`config.mk`:
```
export PLATFORM = asap7
export DESIGN_NAME = gene_pack_fifo
export DESIGN_NICKNAME = d
export VERILOG_FILES = /design/src/rtl/gene_pack_fifo.sv
export SDC_FILE = /design/constraint.sdc
export NUM_CORES = 1
export LEC_CHECK = 0
export CORE_UTILIZATION = 57
export CORNER = BC
export DETAILED_ROUTE_END_ITERATION = 16
export DONT_BUFFER_PORTS = 1
export PLACE_DENSITY = 0.78
export SYNTH_ARGS = -nofsm -noshare
export SYNTH_HDL_FRONTEND = slang
export SYNTH_SLANG_ARGS = --single-unit
```
`constraint.sdc`:
```
# times in ps, capacitances in fF
create_clock -name clk -period 320 [get_ports clk]
set_clock_uncertainty 20 [all_clocks]
set_input_delay 0 -clock clk [delete_from_list [all_inputs] [get_ports clk]]
set_output_delay 0 -clock clk [all_outputs]
set_load 1 [all_outputs]
```
`src/rtl/gene_pack_fifo.sv`:
```
// Packs the gappy post-delete gene stream into a FWFT FIFO, counts node/conn genes
// and appends a count trailer. Optional drop counter: GENE_PACK_DROP_CNT_EN.
module gene_pack_fifo #(
  parameter int GENE_SZ = 64,
  parameter int ATTR_SZ = 8,
  parameter int DEPTH   = 16
) (
  input  logic               clk,
  input  logic               rst,
  input  logic               setup,
  input  logic               state,
  input  logic               last_in,
  input  logic [GENE_SZ-1:0] gene_in,
  input  logic               in_valid,
  input  logic               out_ready,
  output logic [GENE_SZ-1:0] gene_out,
  output logic               out_valid,
  output logic               out_last,
  output logic [ATTR_SZ-1:0] node_cnt,
  output logic [ATTR_SZ-1:0] conn_cnt,
  output logic [ATTR_SZ-1:0] drop_cnt,
  output logic               overflow,
  output logic               done
);

  localparam int PW = $clog2(DEPTH);
  localparam logic [ATTR_SZ-1:0] CNT_MAX = '1;

  typedef enum logic [2:0] {IDLE, STREAM, FLUSH, TRAIL, DONE} fsm_t;
  fsm_t fsm;

  logic [GENE_SZ-1:0] mem [DEPTH];
  logic [PW-1:0]      wr_ptr, rd_ptr;
  logic [PW:0]        occ;
  logic               state_d, last_d;
  logic               full, empty, draining, push, pop, drop;

  assign empty    = (occ == '0);
  assign full     = (occ == (PW+1)'(DEPTH));
  assign draining = (fsm == STREAM) || (fsm == FLUSH);
  assign pop      = draining && !empty && out_ready;
  assign push     = !setup && (fsm == STREAM) && in_valid && (!full || pop);
  assign drop     = !setup && in_valid && !push;

  always_comb begin
    out_valid = 1'b0;
    gene_out  = '0;
    out_last  = 1'b0;
    if (draining && !empty) begin
      out_valid = 1'b1;
      gene_out  = mem[rd_ptr];
    end else if (fsm == TRAIL) begin
      out_valid = 1'b1;
      out_last  = 1'b1;
      gene_out  = {{(GENE_SZ-2*ATTR_SZ){1'b0}}, node_cnt, conn_cnt};
    end
  end

  always_ff @(posedge clk) begin
    if (push) mem[wr_ptr] <= gene_in;
  end

  always_ff @(posedge clk or posedge rst) begin
    if (rst) begin
      fsm      <= IDLE;
      wr_ptr   <= '0;
      rd_ptr   <= '0;
      occ      <= '0;
      state_d  <= 1'b0;
      last_d   <= 1'b0;
      node_cnt <= '0;
      conn_cnt <= '0;
      overflow <= 1'b0;
      done     <= 1'b0;
    end else if (setup) begin
      fsm      <= STREAM;
      wr_ptr   <= '0;
      rd_ptr   <= '0;
      occ      <= '0;
      state_d  <= 1'b0;
      last_d   <= 1'b0;
      node_cnt <= '0;
      conn_cnt <= '0;
      overflow <= 1'b0;
      done     <= 1'b0;
    end else begin
      // Delay state/last by one clock so they line up with the delete stage output.
      state_d <= state;
      last_d  <= last_in;
      if (push) wr_ptr <= wr_ptr + 1'b1;
      if (pop)  rd_ptr <= rd_ptr + 1'b1;
      case ({push, pop})
        2'b10:   occ <= occ + 1'b1;
        2'b01:   occ <= occ - 1'b1;
        default: ;
      endcase
      if (push) begin
        if (!state_d) begin
          if (node_cnt != CNT_MAX) node_cnt <= node_cnt + 1'b1;
        end else begin
          if (conn_cnt != CNT_MAX) conn_cnt <= conn_cnt + 1'b1;
        end
      end
      if (drop) overflow <= 1'b1;
      case (fsm)
        IDLE:    ;
        STREAM:  if (last_d) fsm <= FLUSH;
        FLUSH:   if (empty) fsm <= TRAIL;
        TRAIL:   if (out_ready) begin
                   fsm  <= DONE;
                   done <= 1'b1;
                 end
        DONE:    ;
        default: fsm <= IDLE;
      endcase
    end
  end

`ifdef GENE_PACK_DROP_CNT_EN
  logic [ATTR_SZ-1:0] drop_q;
  always_ff @(posedge clk or posedge rst) begin
    if (rst)                            drop_q <= '0;
    else if (setup)                     drop_q <= '0;
    else if (drop && drop_q != CNT_MAX) drop_q <= drop_q + 1'b1;
  end
  assign drop_cnt = drop_q;
`else
  assign drop_cnt = '0;
`endif

endmodule

```
* Yosys cells after proc, flatten, opt, wreduce, memory -nomap -nowiden
Memories as Yosys holds them, arrays and structs flattened. Index checks and enable logic that the tools add are counted.
Cells by class: add/sub/neg operators 6, equal/unequal tests 14, multiplexer cells 33, reductions and logical operators 29
Operators by type and width (count):
- 64-bit two-way mux | 1
- 8-bit two-way mux | 8
- 8-bit by 1-bit adder with 8-bit output, second input constant | 2
- 16-bit two-way mux | 1
- 4-bit two-way mux | 4
- 8-bit inequality test, second input constant | 2
- 2-bit nonzero test | 8
- 1-bit two-way mux | 12
- 3-bit two-way mux | 4
- 3-bit case mux with 4 select lines | 1
- 5-bit case mux with 2 select lines | 1
- 3-bit inequality test, second input constant | 3
- 4-bit by 1-bit adder with 4-bit output, second input constant | 2
- 1-bit logical AND | 7
- 3-bit by 2-bit == test with 1-bit output, second input constant | 2
- 3-bit AND reduction | 2
- 5-bit by 1-bit adder with 5-bit output, second input constant | 1
- 5-bit == test, second input constant | 1
- 5-bit logical NOT | 1
- 5-bit two-way mux | 1
- 5-bit by 1-bit subtractor with 5-bit output, second input constant | 1
- 1-bit logical NOT | 4
- 4-bit AND reduction | 1
- 3-bit by 1-bit == test with 1-bit output, second input constant | 1
- other kinds (10) | 11
Word-level totals: flip-flop bits (word level) 36, memory bits (writable) 1024, memories kept 1
Memory list:
- mem | depth 16, bits a word 64, read ports 1, clocked after Yosys merged registers in 0, wr ports 1, line 32 | logic [GENE_SZ-1:0] mem [DEPTH];

* Depth between registers and ports, before layout
Gate-level depths: netlist of run 1.
depth after elaboration 10, mapped depth 13, depth with buffers taken out 12

* Worst setup path after synthesis of run 1
Ideal clock, no wire load.
path type register to register, from register occ[2], to register occ[3], setup time 14.6 ps, arrival time 293.9 ps, slack -8.5 ps, cell stages (with the launch flop) 13, period minus slack after synthesis 328.5 ps, cells stage by stage DFFASRHQNx1 > AND5x1 > OR4x1 > NOR2x1 > INVx1 > FAx1 > INVx1 > FAx1 > INVx1 > AND4x1 > AO21x1 > XNOR2x2 > AND2x2
On the way: longest elaborated chain between the ends 9
RTL lines:
- from (decl) | line 34 | logic [PW:0] occ;
- from (signal assigned) | line 93 | 2'b10: occ <= occ + 1'b1;
- from (signal assigned) | line 94 | 2'b01: occ <= occ - 1'b1;
- 5-bit logical NOT | line 38 | assign empty = (occ == '0);
- 1-bit logical NOT | line 41 | assign pop = draining && !empty && out_ready;
- 1-bit logical AND (2 in a row) | line 41
- 1-bit logical OR | line 42 | assign push = !setup && (fsm == STREAM) && in_valid && (!full || pop);
- 1-bit logical AND | line 42
- 2-bit by 1-bit == test with 1-bit output or 2-bit == test (tied branches) | line 92 | case ({push, pop})
- 5-bit case mux with 2 select lines | line 92
- 5-bit two-way mux | line 75 | end else if (setup) begin
Parallel ways exist; a longest one is shown, timed or not. A chain may end at the register's enable or synchronous reset.

* Worst setup path after layout of run 1
from register rd_ptr[2], to output gene_out[49]
On the way: longest elaborated chain between the ends 2
RTL lines:
- from (decl) | line 33 | logic [PW-1:0] wr_ptr, rd_ptr;
- from (signal assigned) | line 91 | if (pop) rd_ptr <= rd_ptr + 1'b1;
- memory read 16 x 64 bit
- 64-bit two-way mux | line 49 | if (draining && !empty) begin
- to (decl) | line 16 | output logic [GENE_SZ-1:0] gene_out,
No other way between the ends.

==> out/metrics.cfg, run 1 <==
[floorplan]
fp.dieH_um=38
coreArea_um2=1290
fp-row-count=133
initial_core_util_pct=57.2
die_w_um=38
dieArea_um2=1440
ios=163

[timing]
tightest_slew_ps=164
rsz0062_at_grt=true
period_share_pct=107
min_period_ps=343
holdWs_ps=7.62
fmax_mhz=2920
hold_viol=0
slew_headroom_pct=48.8
drv_slew=0
setup_viol=87
setup_tns_ps=-907
worst_slack_ps=-22.8

[critical_path]
crit-reg2reg-launch=fsm[2]
critPathMaxFanout=42
ff2ff_path_depth=10
cp.depth=7
end_kind=output pin
max_stage_delay_ps=48
cp.arrival_ps=323
reg2reg_slack_ps=-4
critPathBufInv=3
cp.required_ps=300
critPathSlowestCell=OA211x2
worstSetupStartpoint=rd_ptr[2]
cp-endpoint=gene_out[49]
r2r-end=mem[9][44]
worstPathCellList=BUFx3 -> INVx5 -> BUFx6f -> OA211x2 -> OR3x1 -> AND3x1 -> OA21x2
crit_type=reg2out
worstSetupStartpointType=register
crit_family=compound AO/OA/AOI/OAI gates

[clocking]
clock_path_buffers=3
insertion_delay_ps=85
path_clk_slew_ps=19
cts.sinks=1060
cts-root-buf=BUFx8
cts_made_buffers=53
htreeDepth=2
cts_tree=built

[final_layout]
layout-drive-gt1-share_pct=39.0
n_antenna_cell=0
nNetsFinal=6361
fin_cells=6664
syn_to_final_growth_pct=11.8

[route]
dr_total_vias=52171
drtIter0Drc=1200
drcViolationCount=0
wl_m3_um=8560
ant_nets=0
wl_m2_um=5900
viasPerCell=7.83
wl_m4_um=2030
drtPass1Iterations=4
post_drt_wl_per_cell_um=2.53
totalWireLength_um=16900

[yosys]
synth_common_cells=1024 x DFFHQNx1, 760 x NAND2x1, 650 x NOR2x1
ys_ff_latch=1060
avgSynthCellArea_um2=0.129
syn_area_um2=739
synthTopCellsByArea=DFFHQNx1 40%, NAND2x1 9.0%, NOR2x1 7.7%
ys.flop_type=DFFHQNx1
yosysTopAreaCell=DFFHQNx1
yosys_warnings=1
yosysMostFrequentCell=DFFHQNx1
synth_top_area_share_pct=40.4
synth_cell_type_count=37
synthCells=5738
async_flop_share_pct=3.40
seq_area_frac_synth_pct=42.3

[grt]
grt_pass1_wl_um=25000
grt_max_degree=77
gr-usage-all-layers_pct=13.3
overflow=0
first_global_vias=46429

[power_and_ir_drop]
p_comb_share_pct=35.5
vdd_ir_drop_max_uv=7300
leakage_uw=0.582
p_sw_uw=4970
p_int_uw=11500
power.density_nw_per_um2=20000
sequentialPowerShare_pct=40.5
swShare_pct=30.1
clkPwrFrac_pct=24.0

[placed_design]
portBuffers=0
gp_congestion=0.565
dp_hpwl_um=9400
dp.cells=5793

[outcome]
violations=negative setup slack
outcome=complete, but fails checks

[hold_path]
hp-class=in2reg

[run]
max-cap-violations=0

## cells by family (layout without fill, tap and decap cells)
logic type	after synthesis	count (layout)	share of synthesized area (%)
other	2	44	0.0118
xor gates and xnor gates	14	14	0.308
AOI/OAI and AO/OA	1835	1835	25.2
and+or+nand+nor	1889	1889	22.5
adders and majority gates	2	2	0.0553
buffers and inverters	936	1487	9.56
DFF	1060	1060	42.3
## repair_timing
action / in CTS / in global routing
pin swaps: 34 / 57
setup endpoints to repair: 94 / 377
hold buffers: 622 / 0
setup buffers: 44 / 56
hold endpoints to repair: 1096 / 0
gates cloned: 36 / 16
gates resized for setup: 164 / 94
## cells in the final DEF, fill, tap and decap left out, drive strengths merged, types with 36 or more instances in the layout
| cell | count |
|---|---|
| BUF | 1058 |
| DFFASRHQN | 36 |
| OAI21 | 100 |
| AND3 | 92 |
| DFFHQN | 1024 |
| AND2 | 160 |
| OR3 | 174 |
| INV | 424 |
| NOR2 | 658 |
| OA211 | 421 |
| AO21 | 809 |
| TIEHI | 36 |
| OA21 | 499 |
| NAND2 | 760 |
## per-stage QoR
step | worst slack, ps | cell area, um^2 | util [%] | power (uW)
3_3_place_gp | 0.0761 | 724 | 56.1 | 11500
2_1_floorplan | 0.674 | 741 | - | 11100
3_5_place_dp | 0.685 | 724 | 56.1 | 11500
6_report | -22.8 | 826 | 64.0 | 16500
5_1_grt | -26.1 | 826 | 64.0 | 16900
4_1_cts | -19.5 | 812 | 62.9 | 16200
## worst reg2reg max path, delay by kind of cell (launching register included)
family          cells  stage delay [ps]
compound gates      1               17
buf+inv             5               92
flops               1               45
simple gates        4              141
## layout make-up
type	count	area [um^2]
clock buffer	81	23.3
timing repair buffer	977	98.3
fill	6026	466
clock inverter	17	2.74
tap	333	9.71
sequential	1060	312
timing repair inverter	2	0.146
tie	44	1.92
inverter	410	18.2
multi-input combinational	3740	359
## state kept, by name (all words and copies together) (netlist names)
| name | flops |
|---|---|
| conn_cnt | 8 |
| done | 1 |
| fsm | 3 |
| last_d | 1 |
| mem | 1024 |
| node_cnt | 8 |
| occ | 5 |
| overflow | 1 |
| rd_ptr | 4 |
| state_d | 1 |
| wr_ptr | 4 |
## per-layer routing
layer	vias up	track usage, %	share of wire, %
M1	19953	-	-
M2	28610	31.3	35
M3	3309	28.9	51
M4	299	2.38	12
M5	0	1.80	2.2
M6	0	0	0
M7	-	0	0
## power groups by stage
stage / clock [uW] / sequential [uW] / combinational, uW
final: 3960 / 6670 / 5860
after floorplan: 0 / 6780 / 4310
after detailed placement: 0 / 6820 / 4730
after global placement: 0 / 6810 / 4700
after global routing: 4090 / 6700 / 6060
after CTS: 3950 / 6660 / 5590
## worst min-delay path by stage
stage | startpoint | to | slack, ps | depth (start not counted)
final | gene_in[6] | mem[6][6] | 8 | 8
after global placement | setup | conn_cnt[7] | -25 | 1
after CTS | gene_in[6] | mem[11][6] | 0.2 | 8
after detailed placement | setup | conn_cnt[7] | -24 | 1
after floorplan | last_in | last_d | -19 | 1
after global routing | gene_in[6] | mem[11][6] | 5 | 8
(Power assumes the default switching activity.)
==> inputs of run 2 (changes only) <==
--- a/config.mk
+++ b/config.mk
@@ -5,11 +5,12 @@
 export SDC_FILE = /design/constraint.sdc
 export NUM_CORES = 1
 export LEC_CHECK = 0
-export CORE_UTILIZATION = 57
+export CORE_UTILIZATION = 65
 export CORNER = BC
 export DETAILED_ROUTE_END_ITERATION = 16
 export DONT_BUFFER_PORTS = 1
-export PLACE_DENSITY = 0.78
+export PLACE_DENSITY = 0.84
+export SKIP_CTS_REPAIR_TIMING = 1
 export SYNTH_ARGS = -nofsm -noshare
 export SYNTH_HDL_FRONTEND = slang
 export SYNTH_SLANG_ARGS = --single-unit
==> constraint.sdc (replaced) <==
# times in ps, capacitances in fF
create_clock -name clk -period 430 [get_ports clk]
set_clock_uncertainty 20 [all_clocks]
set_input_delay 0 -clock clk [delete_from_list [all_inputs] [get_ports clk]]
set_output_delay 0 -clock clk [all_outputs]
set_load 1 [all_outputs]
==> run 2 against run 1 <==
  * The run still ends with negative setup slack unresolved
  * Global-route usage grew 0.15 points
  * Sequential power shrank 25%
  * Critical path depth shrank 3
  * Hold slack lost 4.7 ps
  * Clock power shrank 32%
  * Total power shrank 31%
  * Clock-buffer cell count shrank 3
  * Routed wire length shrank 6.6%
  * Cell area shrank 4.3%
  * Critical path type unchanged
==> out/metrics.cfg, run 2 (synthesized netlist as in run 1, its figures left out) <==
[outcome]
outcome=complete, but fails checks  ; unchanged
violations=negative setup slack  ; unchanged

[timing]
holdWs_ps=2.92  ; was 7.62 ps
setup_viol=3  ; was 87
min_period_ps=431
fmax_mhz=2320
worst_slack_ps=-0.741  ; was -22.8 ps
hold_viol=0  ; unchanged
period_share_pct=100
drv_slew=0  ; unchanged
tightest_slew_ps=319  ; was 164 ps
rsz0062_at_grt=false  ; was true
setup_tns_ps=-2.01  ; was -907 ps
slew_headroom_pct=0.158  ; was 48.8%

[critical_path]
critPathSlowestCell=OA211x2  ; unchanged
crit-reg2reg-launch=fsm[1]  ; was fsm[2]
cp.required_ps=410  ; was 300 ps
worstSetupStartpointType=register  ; unchanged
max_stage_delay_ps=86  ; was 48 ps
worstSetupStartpoint=rd_ptr[1]  ; was rd_ptr[2]
end_kind=output pin  ; unchanged
critPathBufInv=1  ; was 3
critPathMaxFanout=118  ; was 42
crit_family=compound AO/OA/AOI/OAI gates  ; unchanged
worst_path_most_repeated_cell=OA211x2
cp.arrival_ps=411  ; was 323 ps
crit_type=reg2out  ; unchanged
worstPathCellList=BUFx6f -> OA211x2 -> OA211x2 -> OA21x2  ; was BUFx3 -> INVx5 -> BUFx6f -> OA211x2 -> OR3x1 -> AND3x1 -> OA21x2

[clocking]
cts_tree=built  ; unchanged
clock_path_buffers=3  ; unchanged
cts_made_buffers=52  ; was 53
cts.sinks=1060  ; unchanged
path_clk_slew_ps=16  ; was 19 ps
htreeDepth=2  ; unchanged
insertion_delay_ps=83  ; was 85 ps
cts-root-buf=BUFx8  ; unchanged

[route]
viasPerCell=7.89  ; was 7.83
ant_nets=0  ; unchanged
drcViolationCount=0  ; unchanged
wl_m3_um=8110  ; was 8560 um
wl_m2_um=5490  ; was 5900 um
drtIter0Drc=1367  ; was 1200
drtPass1Iterations=7  ; was 4
wl_m4_um=1820  ; was 2030 um
post_drt_wl_per_cell_um=2.41  ; was 2.53 um
totalWireLength_um=15700  ; was 16900 um
dr_total_vias=51621  ; was 52171

[placed_design]
dpl-instance-area_um2=713  ; was 724 um^2
pre_cts_slack_ps=61.5  ; was 0.685 ps
gp_congestion=0.566  ; was 0.565
dp.cells=5701  ; was 5793
dp_hpwl_um=8860  ; was 9400 um
portBuffers=0  ; unchanged

[final_layout]
design_area_um2=790  ; was 826 um^2
syn_to_final_growth_pct=6.94  ; was 11.8%
fillCellCount=5256  ; was 6026
final_common_cell=DFFHQNx1  ; unchanged
nNetsFinal=6267  ; was 6361
largest_register_ffs=1024  ; unchanged
fin_cells=6545  ; was 6664
n_antenna_cell=0  ; unchanged
largestRegisters=mem (1024), conn_cnt (8), node_cnt (8)  ; unchanged
layout_common_cells=1024 x DFFHQNx1, 760 x NAND2x1, 756 x BUFx2, 648 x NOR2x1, 585 x AO21x1  ; was 1024 x DFFHQNx1, 731 x NAND2x1, 639 x NOR2x1, 626 x BUFx2, 585 x AO21x1
largest-register=mem  ; unchanged
layout-drive-gt1-share_pct=37.4  ; was 39.0%

[hold_path]
min_from=gene_in[61]  ; was gene_in[6]
hp-class=in2reg  ; unchanged

[floorplan]
ios=163  ; unchanged
coreArea_um2=1130  ; was 1290 um^2
initial_core_util_pct=65.6  ; was 57.2%
fp-row-count=124  ; was 133
fp.dieH_um=35.7  ; was 38 um
dieArea_um2=1280  ; was 1440 um^2
die_w_um=35.7  ; was 38 um

[power_and_ir_drop]
vdd_ir_drop_max_uv=6970  ; was 7300 uV
leakage_uw=0.520  ; was 0.582 uW
power.density_nw_per_um2=14400  ; was 20000 nW/um^2

[grt]
gr-usage-all-layers_pct=13.4  ; was 13.3%
overflow=0  ; unchanged
grt_max_degree=119  ; was 77
grt_pass1_wl_um=22500  ; was 25000 um
first_global_vias=42455  ; was 46429

[run]
max-cap-violations=0  ; unchanged

run 2: report_power, final:
part	internal, uW	leakage (uW)	switching, uW	total, uW
logic	2030	0.353	1690	3720
registers	4530	0.144	439	4970
clock network	1400	0.0217	1320	2710
total	7960	0.520	3450	11400
run 2: metrics by stage:
step	util (%)	total power, uW
after CTS	65.3	11100
after global routing	70.1	11600
after detailed placement	63.3	8520
after floorplan	-	8250
after global placement	63.3	8490
final	70.1	11400
run 2: path summary, 6_finish.rpt:
kind                                      to  slack, ps  cells past startpoint
worst max-delay path            gene_out[39]       -0.7                      4
worst min-delay path              mem[4][61]          3                      8
worst max register to register    mem[8][55]          2                      8
worst min register to register    mem[4][42]         24                      2
max in group asynchronous          wr_ptr[0]        347                      9
min in group asynchronous        node_cnt[3]          6                      9
run 2: final cells by class:
cell class | count | area, um^2 | area share, %
Clock buffer | 78 | 21.0 | 2.66
Clock inverter | 16 | 1.72 | 0.218
Inverter | 410 | 18.1 | 2.29
Multi-Input combinational cell | 3740 | 356 | 45.1
Sequential cell | 1060 | 312 | 39.5
Tap cell | 311 | 9.07 | 1.15
Tie cell | 44 | 1.92 | 0.244
Timing Repair Buffer | 886 | 69.8 | 8.84
run 2: worst min-delay path: stages:
cell and delay [ps]:
BUFx2 10, BUFx2 12, BUFx2 12, BUFx2 12
BUFx2 12, BUFx2 12, BUFx2 24, OA21x2 21
run 2: routing by layer:
layer | part of all wire (%) | track usage, % | vias to the layer above
M6 | 0 | 0 | 0
M1 | - | - | 19762
M3 | 52 | 28.9 | 3476
M2 | 35 | 32.2 | 28086
M4 | 12 | 2.20 | 297
M7 | 0 | 0 | -
M5 | 2.0 | 1.85 | 0
